[config.mk]
export PLATFORM = asap7
export DESIGN_NAME = frame_scheduler
export DESIGN_NICKNAME = d
export VERILOG_FILES = /design/src/rtl/frame_scheduler.sv
export SDC_FILE = /design/constraint.sdc
export NUM_CORES = 2
export LEC_CHECK = 0
export BUFFER_PORTS_ARGS = -buffer_cell BUFx2_ASAP7_75t_R
export CAP_MARGIN = 20
export CORE_UTILIZATION = 29
export CORNER = WC
export DETAILED_ROUTE_END_ITERATION = 16
export GPL_ROUTABILITY_DRIVEN = 0
export PLACE_DENSITY_LB_ADDON = 0.1
export SYNTH_ARGS = -nofsm -noshare
export SYNTH_HDL_FRONTEND = slang
export SYNTH_SLANG_ARGS = --single-unit
[constraint.sdc]
# times in ps, capacitances in fF
create_clock -name clk -period 1060 [get_ports clk]
set_clock_uncertainty 20 [all_clocks]
set_input_delay 53 -clock clk [delete_from_list [all_inputs] [get_ports clk]]
set_output_delay 53 -clock clk [all_outputs]
set_load 1 [all_outputs]
[src/rtl/frame_scheduler.sv]
// -----------------------------------------------------------------------------
// frame_scheduler
//
// Sequences the MFCC framing stage. Pre-emphasised samples are written into a
// circular sample RAM. Once a full frame is stored, the frame is replayed to
// the windowing/FFT path with a per-sample window index and SOF/EOF markers.
// The frame base then advances by the hop (frame_size - frame_overlap).
//
// Optional feature (compile-time macro FRAME_SCHED_STATS_EN):
//   adds the frame_count and drop_count saturating statistics outputs.
//
// Ports:
//   clk            system clock
//   rst_n          asynchronous active-low reset
//   enable         run control; a rising edge in IDLE latches the config
//   frame_size     samples per frame (1..255)
//   frame_overlap  samples shared between consecutive frames (< frame_size)
//   sample_in      pre-emphasised sample
//   sample_valid   sample strobe (upstream cannot be stalled)
//   out_data       frame sample
//   out_idx        position of the sample within its frame (window ROM index)
//   out_sof        first sample of a frame
//   out_eof        last sample of a frame
//   out_valid      output qualifier
//   out_ready      downstream accept
//   busy           scheduler is not idle
//   cfg_error      sticky; the last latched config was illegal
//   overrun        sticky; a sample was dropped because the ring was full
//   frame_count    (stats only) frames fully accepted downstream, saturating
//   drop_count     (stats only) samples dropped on overrun, saturating
// -----------------------------------------------------------------------------
module frame_scheduler #(
    parameter int DATA_W = 16,
    parameter int ADDR_W = 8
) (
    input  logic              clk,
    input  logic              rst_n,
    input  logic              enable,
    input  logic [7:0]        frame_size,
    input  logic [7:0]        frame_overlap,
    input  logic [DATA_W-1:0] sample_in,
    input  logic              sample_valid,
    output logic [DATA_W-1:0] out_data,
    output logic [7:0]        out_idx,
    output logic              out_sof,
    output logic              out_eof,
    output logic              out_valid,
    input  logic              out_ready,
    output logic              busy,
    output logic              cfg_error,
    output logic              overrun
`ifdef FRAME_SCHED_STATS_EN
    ,
    output logic [15:0]       frame_count,
    output logic [15:0]       drop_count
`endif
);

    // Pointers carry one extra bit so that a completely full ring
    // (occupancy == depth) can be told apart from an empty one.
    localparam int                PTR_W      = ADDR_W + 1;
    localparam logic [PTR_W-1:0]  RING_DEPTH = {1'b1, {ADDR_W{1'b0}}};

    typedef enum logic [1:0] {
        S_IDLE,
        S_FILL,
        S_EMIT,
        S_DRAIN
    } state_t;

    state_t            state;
    logic [DATA_W-1:0] ring [0:(1<<ADDR_W)-1];
    logic [PTR_W-1:0]  wr_ptr;
    logic [PTR_W-1:0]  frame_base;
    logic [7:0]        fs_q;
    logic [7:0]        ov_q;
    logic [7:0]        rd_idx;
    logic              enable_q;

    logic [PTR_W-1:0]  occupancy;
    logic [PTR_W-1:0]  rd_ptr;
    logic [PTR_W-1:0]  hop;
    logic              ring_full;
    logic              do_write;
    logic              do_drop;
    logic              do_read;
    logic              out_accept;
    logic              eof_accept;
    logic              cfg_ok;
    logic              cfg_edge;
    logic              frame_ready;

    // NOTE: every signal assigned in an always_comb block gets a value on
    // every path (here unconditionally); a missing default infers a latch.
    always_comb begin
        occupancy   = wr_ptr - frame_base;
        ring_full   = (occupancy == RING_DEPTH);
        do_write    = sample_valid && (state != S_IDLE) && !ring_full;
        do_drop     = sample_valid && (state != S_IDLE) && ring_full;
        out_accept  = out_valid && out_ready;
        eof_accept  = out_accept && out_eof;
        // A new read may be issued only if the output register is free
        // now or is emptied by an accept in this same cycle.
        do_read     = (state == S_EMIT) && (!out_valid || out_accept);
        rd_ptr      = frame_base + PTR_W'(rd_idx);
        hop         = PTR_W'(fs_q - ov_q);
        cfg_ok      = (frame_size != 8'd0) && (frame_overlap < frame_size);
        cfg_edge    = (state == S_IDLE) && enable && !enable_q;
        // Occupancy counts the whole current frame, so the samples being
        // replayed can never be overwritten by concurrent writes.
        frame_ready = (occupancy >= PTR_W'(fs_q));
    end

    assign busy = (state != S_IDLE);

    // NOTE: the sample ring is storage, not control state; it has no reset so
    // it maps onto RAM, and nothing reads a location before it is written.
    always_ff @(posedge clk) begin
        if (do_write) begin
            ring[wr_ptr[ADDR_W-1:0]] <= sample_in;
        end
    end

    // NOTE: all sequential state uses non-blocking assignments, so every read
    // in this block sees the pre-edge value. Later assignments in the block
    // deliberately override earlier ones (pointer clears beat increments).
    always_ff @(posedge clk or negedge rst_n) begin
        if (!rst_n) begin
            state      <= S_IDLE;
            wr_ptr     <= '0;
            frame_base <= '0;
            fs_q       <= '0;
            ov_q       <= '0;
            rd_idx     <= '0;
            enable_q   <= 1'b0;
            out_data   <= '0;
            out_idx    <= '0;
            out_sof    <= 1'b0;
            out_eof    <= 1'b0;
            out_valid  <= 1'b0;
            cfg_error  <= 1'b0;
            overrun    <= 1'b0;
        end else begin
            enable_q <= enable;

            // Write side.
            if (do_write) begin
                wr_ptr <= wr_ptr + 1'b1;
            end
            if (do_drop) begin
                overrun <= 1'b1;
            end

            // Output register: the ring read lands here directly, so data,
            // index and markers always load together with out_valid.
            if (do_read) begin
                out_valid <= 1'b1;
                out_data  <= ring[rd_ptr[ADDR_W-1:0]];
                out_idx   <= rd_idx;
                out_sof   <= (rd_idx == 8'd0);
                out_eof   <= (rd_idx == fs_q - 8'd1);
            end else if (out_accept) begin
                out_valid <= 1'b0;
            end

            unique case (state)
                S_IDLE: begin
                    if (cfg_edge) begin
                        fs_q <= frame_size;
                        ov_q <= frame_overlap;
                        if (cfg_ok) begin
                            cfg_error <= 1'b0;
                            state     <= S_FILL;
                        end else begin
                            cfg_error <= 1'b1;
                        end
                    end
                end

                S_FILL: begin
                    if (!enable) begin
                        state      <= S_IDLE;
                        wr_ptr     <= '0;
                        frame_base <= '0;
                    end else if (frame_ready) begin
                        rd_idx <= 8'd0;
                        state  <= S_EMIT;
                    end
                end

                S_EMIT: begin
                    if (do_read) begin
                        rd_idx <= rd_idx + 8'd1;
                        if (rd_idx == fs_q - 8'd1) begin
                            state <= S_DRAIN;
                        end
                    end
                end

                S_DRAIN: begin
                    // The frame only retires once its last sample has been
                    // taken; enable dropping mid-frame never truncates.
                    if (eof_accept) begin
                        if (enable) begin
                            frame_base <= frame_base + hop;
                            state      <= S_FILL;
                        end else begin
                            wr_ptr     <= '0;
                            frame_base <= '0;
                            state      <= S_IDLE;
                        end
                    end
                end

                default: state <= S_IDLE;
            endcase
        end
    end

`ifdef FRAME_SCHED_STATS_EN
    always_ff @(posedge clk or negedge rst_n) begin
        if (!rst_n) begin
            frame_count <= '0;
            drop_count  <= '0;
        end else if (cfg_edge && cfg_ok) begin
            frame_count <= '0;
            drop_count  <= '0;
        end else begin
            if (eof_accept && (frame_count != 16'hFFFF)) begin
                frame_count <= frame_count + 16'd1;
            end
            if (do_drop && (drop_count != 16'hFFFF)) begin
                drop_count <= drop_count + 16'd1;
            end
        end
    end
`endif

endmodule

Yosys cells after proc, flatten, opt, wreduce, memory -nomap -nowiden
Memories as Yosys holds them, arrays and structs flattened. A register that Yosys moved wholly into a read port is not among the register bits.
Cells that the tools add are included.
{"block": "op_classes", "n_addsub": 7, "order_cmp": 2, "n_eq_ne": 14, "n_mux": 26, "reduce_logical": 25}
{"op": "2-to-1 mux 9 bit", "n": 6}
{"op": "one-hot mux 9 bit (2 select lines)", "n": 2}
{"op": "2-to-1 mux 8 bit", "n": 3}
{"op": "one-hot mux 8 bit (2 select lines)", "n": 1}
{"op": "2-to-1 mux 2 bit", "n": 7}
{"op": "!= test 2 bit, second input constant", "n": 7}
{"op": "adder 9 x 1 -> 9 bit, second input constant", "n": 1}
{"op": "adder 9 bit", "n": 1}
{"op": "equality test 9 bit, second input constant", "n": 1}
{"op": "greater-or-equal comparator 9 x 8 -> 1 bit", "n": 1}
{"op": "logical AND 1 bit", "n": 9}
{"op": "subtractor 8 x 8 -> 9 bit", "n": 1}
{"op": "subtractor 9 bit", "n": 1}
{"op": "adder 8 x 1 -> 8 bit, second input constant", "n": 1}
{"op": "adder 8 bit", "n": 1}
{"op": "equality test 8 bit", "n": 1}
{"op": "zero test 8 bit", "n": 1}
{"op": "less-than comparator 8 bit", "n": 1}
{"op": "one-hot mux 2 bit (4 select lines)", "n": 1}
{"op": "nonzero test 2 bit", "n": 4}
{"op": "nonzero test 8 bit", "n": 1}
{"op": "subtractor 8 x 1 -> 8 bit, second input constant", "n": 1}
{"op": "2-to-1 mux 1 bit", "n": 6}
{"op": "AND reduction 6 bit", "n": 1}
{"op": "other kinds (10)", "n": 14}
{"block": "word_totals", "ff_bits": 58, "mem_bits_rw": 4096, "output_inout_bits": 30, "memories": 1}
{"name": "ring", "depth": 256, "word_bits": 16, "read_ports": 1, "rd_clocked_by_memory_dff": 1, "write_ports": 1, "line_no": "72", "rtl": "logic [DATA_W-1:0] ring [0:(1<<ADDR_W)-1];"}

Logic depth before layout (Yosys ltp)
{"block": "depth", "depth_word": 8, "ltp_mapped": 17, "depth_no_buf": 15}

Worst setup path before layout
Ideal clock, no wire load.
{"block": "synth_path", "path_type": "register to register", "startpoint": "register frame_base[1]", "endpoint": "register out_data[0], read port of ring", "t_arrival_ps": 829.7, "slack_ps": 192.9, "stages_incl_launch_ff": 15, "path_buffers": 2, "path_cell_list": "DFFASRHQNx1 INVx1 FAx1 INVx1 FAx1 NOR2x1 BUFx2 BUFx2 AO33x2 OR3x1 OA211x2 OR3x1 OA211x2 NOR2x1 AOI221x1"}
{"block": "synth_between", "elab_chain_cells": 1}
{"element": "start: declaration", "line_no": "74", "rtl": "logic [PTR_W-1:0] frame_base;"}
{"element": "start signal: assignment", "line_no": "205", "rtl": "frame_base <= frame_base + hop;"}
{"element": "adder 8 bit", "line_no": "105", "rtl": "rd_ptr = frame_base + PTR_W'(rd_idx);"}
{"element": "end: declaration", "line_no": "43", "rtl": "output logic [DATA_W-1:0] out_data,"}
Every way passes these cells.
A chain may end at the register's enable or synchronous reset.

Final worst setup path
{"block": "layout_path", "startpoint": "register frame_base[0]", "endpoint": "register out_data[3], read port of ring"}
The elaborated chain is that of the path after synthesis.

==> results.txt <==
Status: complete, no violations
CP dominant cell by count: FAx1
Kind of critical path: reg2reg
Worst slew margin: 0.108
DRT M2 WL: 39500 µm
Sequential cell area fraction in the yosys report: 0.433
Core area: 9720 µm²
Ant diodes: 0
Combinational fraction of design power: 0.565
Main combinational cell family by area after synthesis: simple AND/OR/NAND/NOR gates
1st-pass router iterations: 6
H-tree levels: 5
Crit share post-route: 0.986
Register area: 1220 µm²
P&R area growth vs syn: 5.97%
Num CTS Buffers: 287
Pwr dens: 7120 nW/µm²
CTS tree: done
Fin nets: 20800
CTS sink count: 4170
DR iter-0 viols: 4291
Startpoint types: register
Drc violations: 0
GRT overflow: 0
Detailed-route via count: 192000
Finished Core Util: 0.308
Final Max Slew Viols: 0
Crit path DAT: 1204 ps
M4 WL: 4440 µm
CP max FO: 15
Leakage power: 38400 nW
CP max-delay cell: FAx1
Ratio of cells with drive above 1 in the final layout: 0.316
Worst Path Required: 1219 ps
Worst hold path type: in2async
Max incr delay on CP: 156 ps
XOR/XNOR share of the synthesized area: 0.00257
Hpwl dp: 56500 µm
Clk pwr share: 0.187
Element type at the critical path end: register
Row cnt: 365
Drt total wl: 87500 µm
Final setup viols: 0
Clock transition at path regs: 22 ps
Syn Inst Count: 21100
Fill cells: 43500
DIE HEIGHT: 101 µm
F_max: 957 MHz
Multi-input gate area: 1430 µm²
Die area: 10100 µm²
Wire length per cell: 3.93 µm
Vias in the first global route: 163000
RSZ-0062 raised after global routing: no
Root Buffer: BUFx24
IO Count: 67
Routed wl M3: 42000 µm
CTS Buffer Depth: 5
Post-Route Setup TNS: 0 ps
Post-synthesis compound-gate area fraction: 0.231
Least-Margin Pin Slew: 285 ps
DR vias/cell: 8.64
Simple-gate portion of the synthesized area: 0.270
Seq cells post-synth: 4170
Yosys Warn Count: 1
All-Layer GR Usage: 0.0995
Worst skew pair latency: 227 ps
Int Pwr: 12.6 mW
Post-Syn Area per Cell: 0.134 µm²
First-pass GRT wire length: 120000 µm
Count of cell types in the netlist: 46
Minimum clock period after layout: 1045 ps
I/O Buffers: 66
Synthesized-area fraction occupied by adder cells: 0.00185
Total power: 21.3 mW
Starting Density: 0.290
Sw Pwr: 8.67 mW
Synthesized cell area: 2820 µm²
Net Sw Frac: 0.407
Fin. Hold Viols: 0
Max-Cap Viols: 0
Peak VDD IR: 2.82 mV
Largest net degree at the start of global routing: 61
Seq pwr share: 0.248
DIE WIDTH: 101 µm
Cell Chain, Critical Path: NOR2x1 > FAx1 > INVx1 > FAx1 > INVx1 > FAx1 > FAx1 > INVx1 > FAx1 > FAx1 > BUFx3 > INVx4 > BUFx2 > OR3x1 > AND3x1 > NOR2x1 > AOI221x1
Antenna-violating nets left: 0
Yosys cell counts (all sizes together):
| library cell | number | share of area |
|---|---|---|
| OR3 | 554 | 0.018 |
| XOR2 | 17 | 0.00097 |
| AO211 | 2 | 0.00017 |
| OA211 | 231 | 0.0095 |
| AO33 | 800 | 0.041 |
| OAI21 | 230 | 0.0095 |
| XNOR2 | 28 | 0.0016 |
| NOR2 | 1272 | 0.039 |
| TIEHI | 1 | 0.000016 |
| AOI221 | 16 | 0.0012 |
| AOI21 | 233 | 0.0096 |
| AO21 | 1301 | 0.040 |
| AO22 | 4 | 0.00019 |
| OR5 | 3 | 0.00012 |
| NOR3 | 1 | 0.000057 |
| AO221 | 231 | 0.012 |
| AND5 | 2 | 0.000083 |
| DFFHQN | 4096 | 0.42 |
| FA | 14 | 0.0010 |
| INV | 89 | 0.0014 |
| MAJ | 18 | 0.00084 |
| OAI22 | 7 | 0.00036 |
| NAND3 | 2 | 0.00011 |
| AO31 | 2 | 0.00017 |
| AND3 | 167 | 0.0052 |
| AND4 | 16 | 0.00061 |
| AO32 | 1 | 0.000041 |
| DFFASRHQN | 74 | 0.0099 |
| OR4 | 6 | 0.00022 |
| NAND2 | 6146 | 0.19 |
| OA21 | 2936 | 0.11 |
| BUF | 2082 | 0.060 |
| OR2 | 233 | 0.0072 |
| AOI22 | 1 | 0.000052 |
| OA31 | 1 | 0.000078 |
| AND2 | 285 | 0.0088 |
registers in the layout, indices dropped and copies added (netlist names):
register,flops
ov_q,8
fs_q,8
overrun,1
out_sof,1
rd_idx,8
wr_ptr,9
out_data,16
enable_q,1
state,2
frame_base,9
cfg_error,1
ring,4096
out_idx,8
out_eof,1
out_valid,1
final timing paths:
kind                       slack [ps]     startpoint           end  depth (start not counted)
setup / recovery                   15  frame_base[0]   out_data[3]                         17
hold reg to reg                    67     out_idx[6]    out_idx[6]                          1
min in group clk                   67   sample_in[2]   ring[85][2]                          7
setup reg to reg                   15  frame_base[0]   out_data[3]                         17
hold / removal                     66          rst_n    out_idx[0]                         12
max in group asynchronous         758          rst_n  out_data[10]                         13
cells in the final DEF, fill, tap and decap left out, drive strengths merged, types with 3 or more instances in the layout:
master / n
AOI221: 16
OAI21: 230
XNOR2: 28
AOI21: 233
OR3: 554
AND3: 167
XOR2: 17
AO22: 4
FA: 14
OR2: 233
DFFASRHQN: 74
AND2: 285
INV: 131
OAI22: 7
AO21: 1301
OA21: 2936
MAJ: 18
OA211: 231
AO221: 231
TIEHI: 74
NAND2: 6146
DFFHQN: 4096
OR4: 6
BUF: 1852
AND4: 16
NOR2: 1272
AO33: 800
OR5: 3
logic make-up (layout without fill, tap and decap cells):
family | after synthesis | after routing
fa+ha+maj | 32 | 32
buf+inv | 2171 | 1985
simple gates | 8687 | 8687
compound gates | 5996 | 5996
other cells | 1 | 74
flops | 4170 | 4170
xor+xnor | 45 | 45
per-layer routing:
layer | up-vias | share of wire | track usage
M7 | - | 0 | 0
M3 | 6794 | 0.48 | 0.202
M6 | 0 | 0 | 0
M2 | 114000 | 0.45 | 0.251
M5 | 2 | 0.017 | 0.0125
M4 | 725 | 0.051 | 0.0163
M1 | 70500 | - | -
area by class of cell:
cell class | count | area share
Clock buffer | 445 | 0.0511
Clock inverter | 44 | 0.00155
Tie cell | 74 | 0.00108
Tap cell | 1280 | 0.0125
Multi-Input combinational cell | 14800 | 0.477
Timing Repair Buffer | 1407 | 0.0464
Inverter | 89 | 0.00138
Sequential cell | 4170 | 0.409
worst max-delay path: cells and delay by family, from the launching register on:
| kind | cells | cell delay, ps |
|---|---|---|
| simple gates | 4 | 213 |
| flops | 1 | 98 |
| compound gates | 1 | 27 |
| buf+inv | 6 | 275 |
| fa+ha+maj | 6 | 345 |
power by group through the flow:
stage                     sequential, mW  clock, mW  combinational, mW
after CTS                           5.28       4.04               12.1
after floorplan                     5.34          0               8.59
final                               5.28       3.98               12.0
after global placement              5.41          0               12.1
after detailed placement            5.40          0               12.0
after global routing                5.32       4.15               12.5
repair_timing:
action                                 4_1_cts  5_1_grt
setup buffers                                0        0
hold buffers                               313        0
setup endpoints to repair                    7       10
pin swaps                                    2        2
endpoints found under the hold margin     3154        0
per-stage QoR:
stage                     worst slack, ps  instances  hold WS [ps]  area, µm²
final                                15.1      22300          66.4       2990
after global routing                 3.67      22300          45.1       2990
after CTS                            2.65      22300         0.129       2990
after detailed placement            -17.7      21500          54.5       2810
after global placement              -31.4      21500          53.8       2810
after floorplan                       193      21200          4.75       2820
Power figures use the tool's default switching activity.
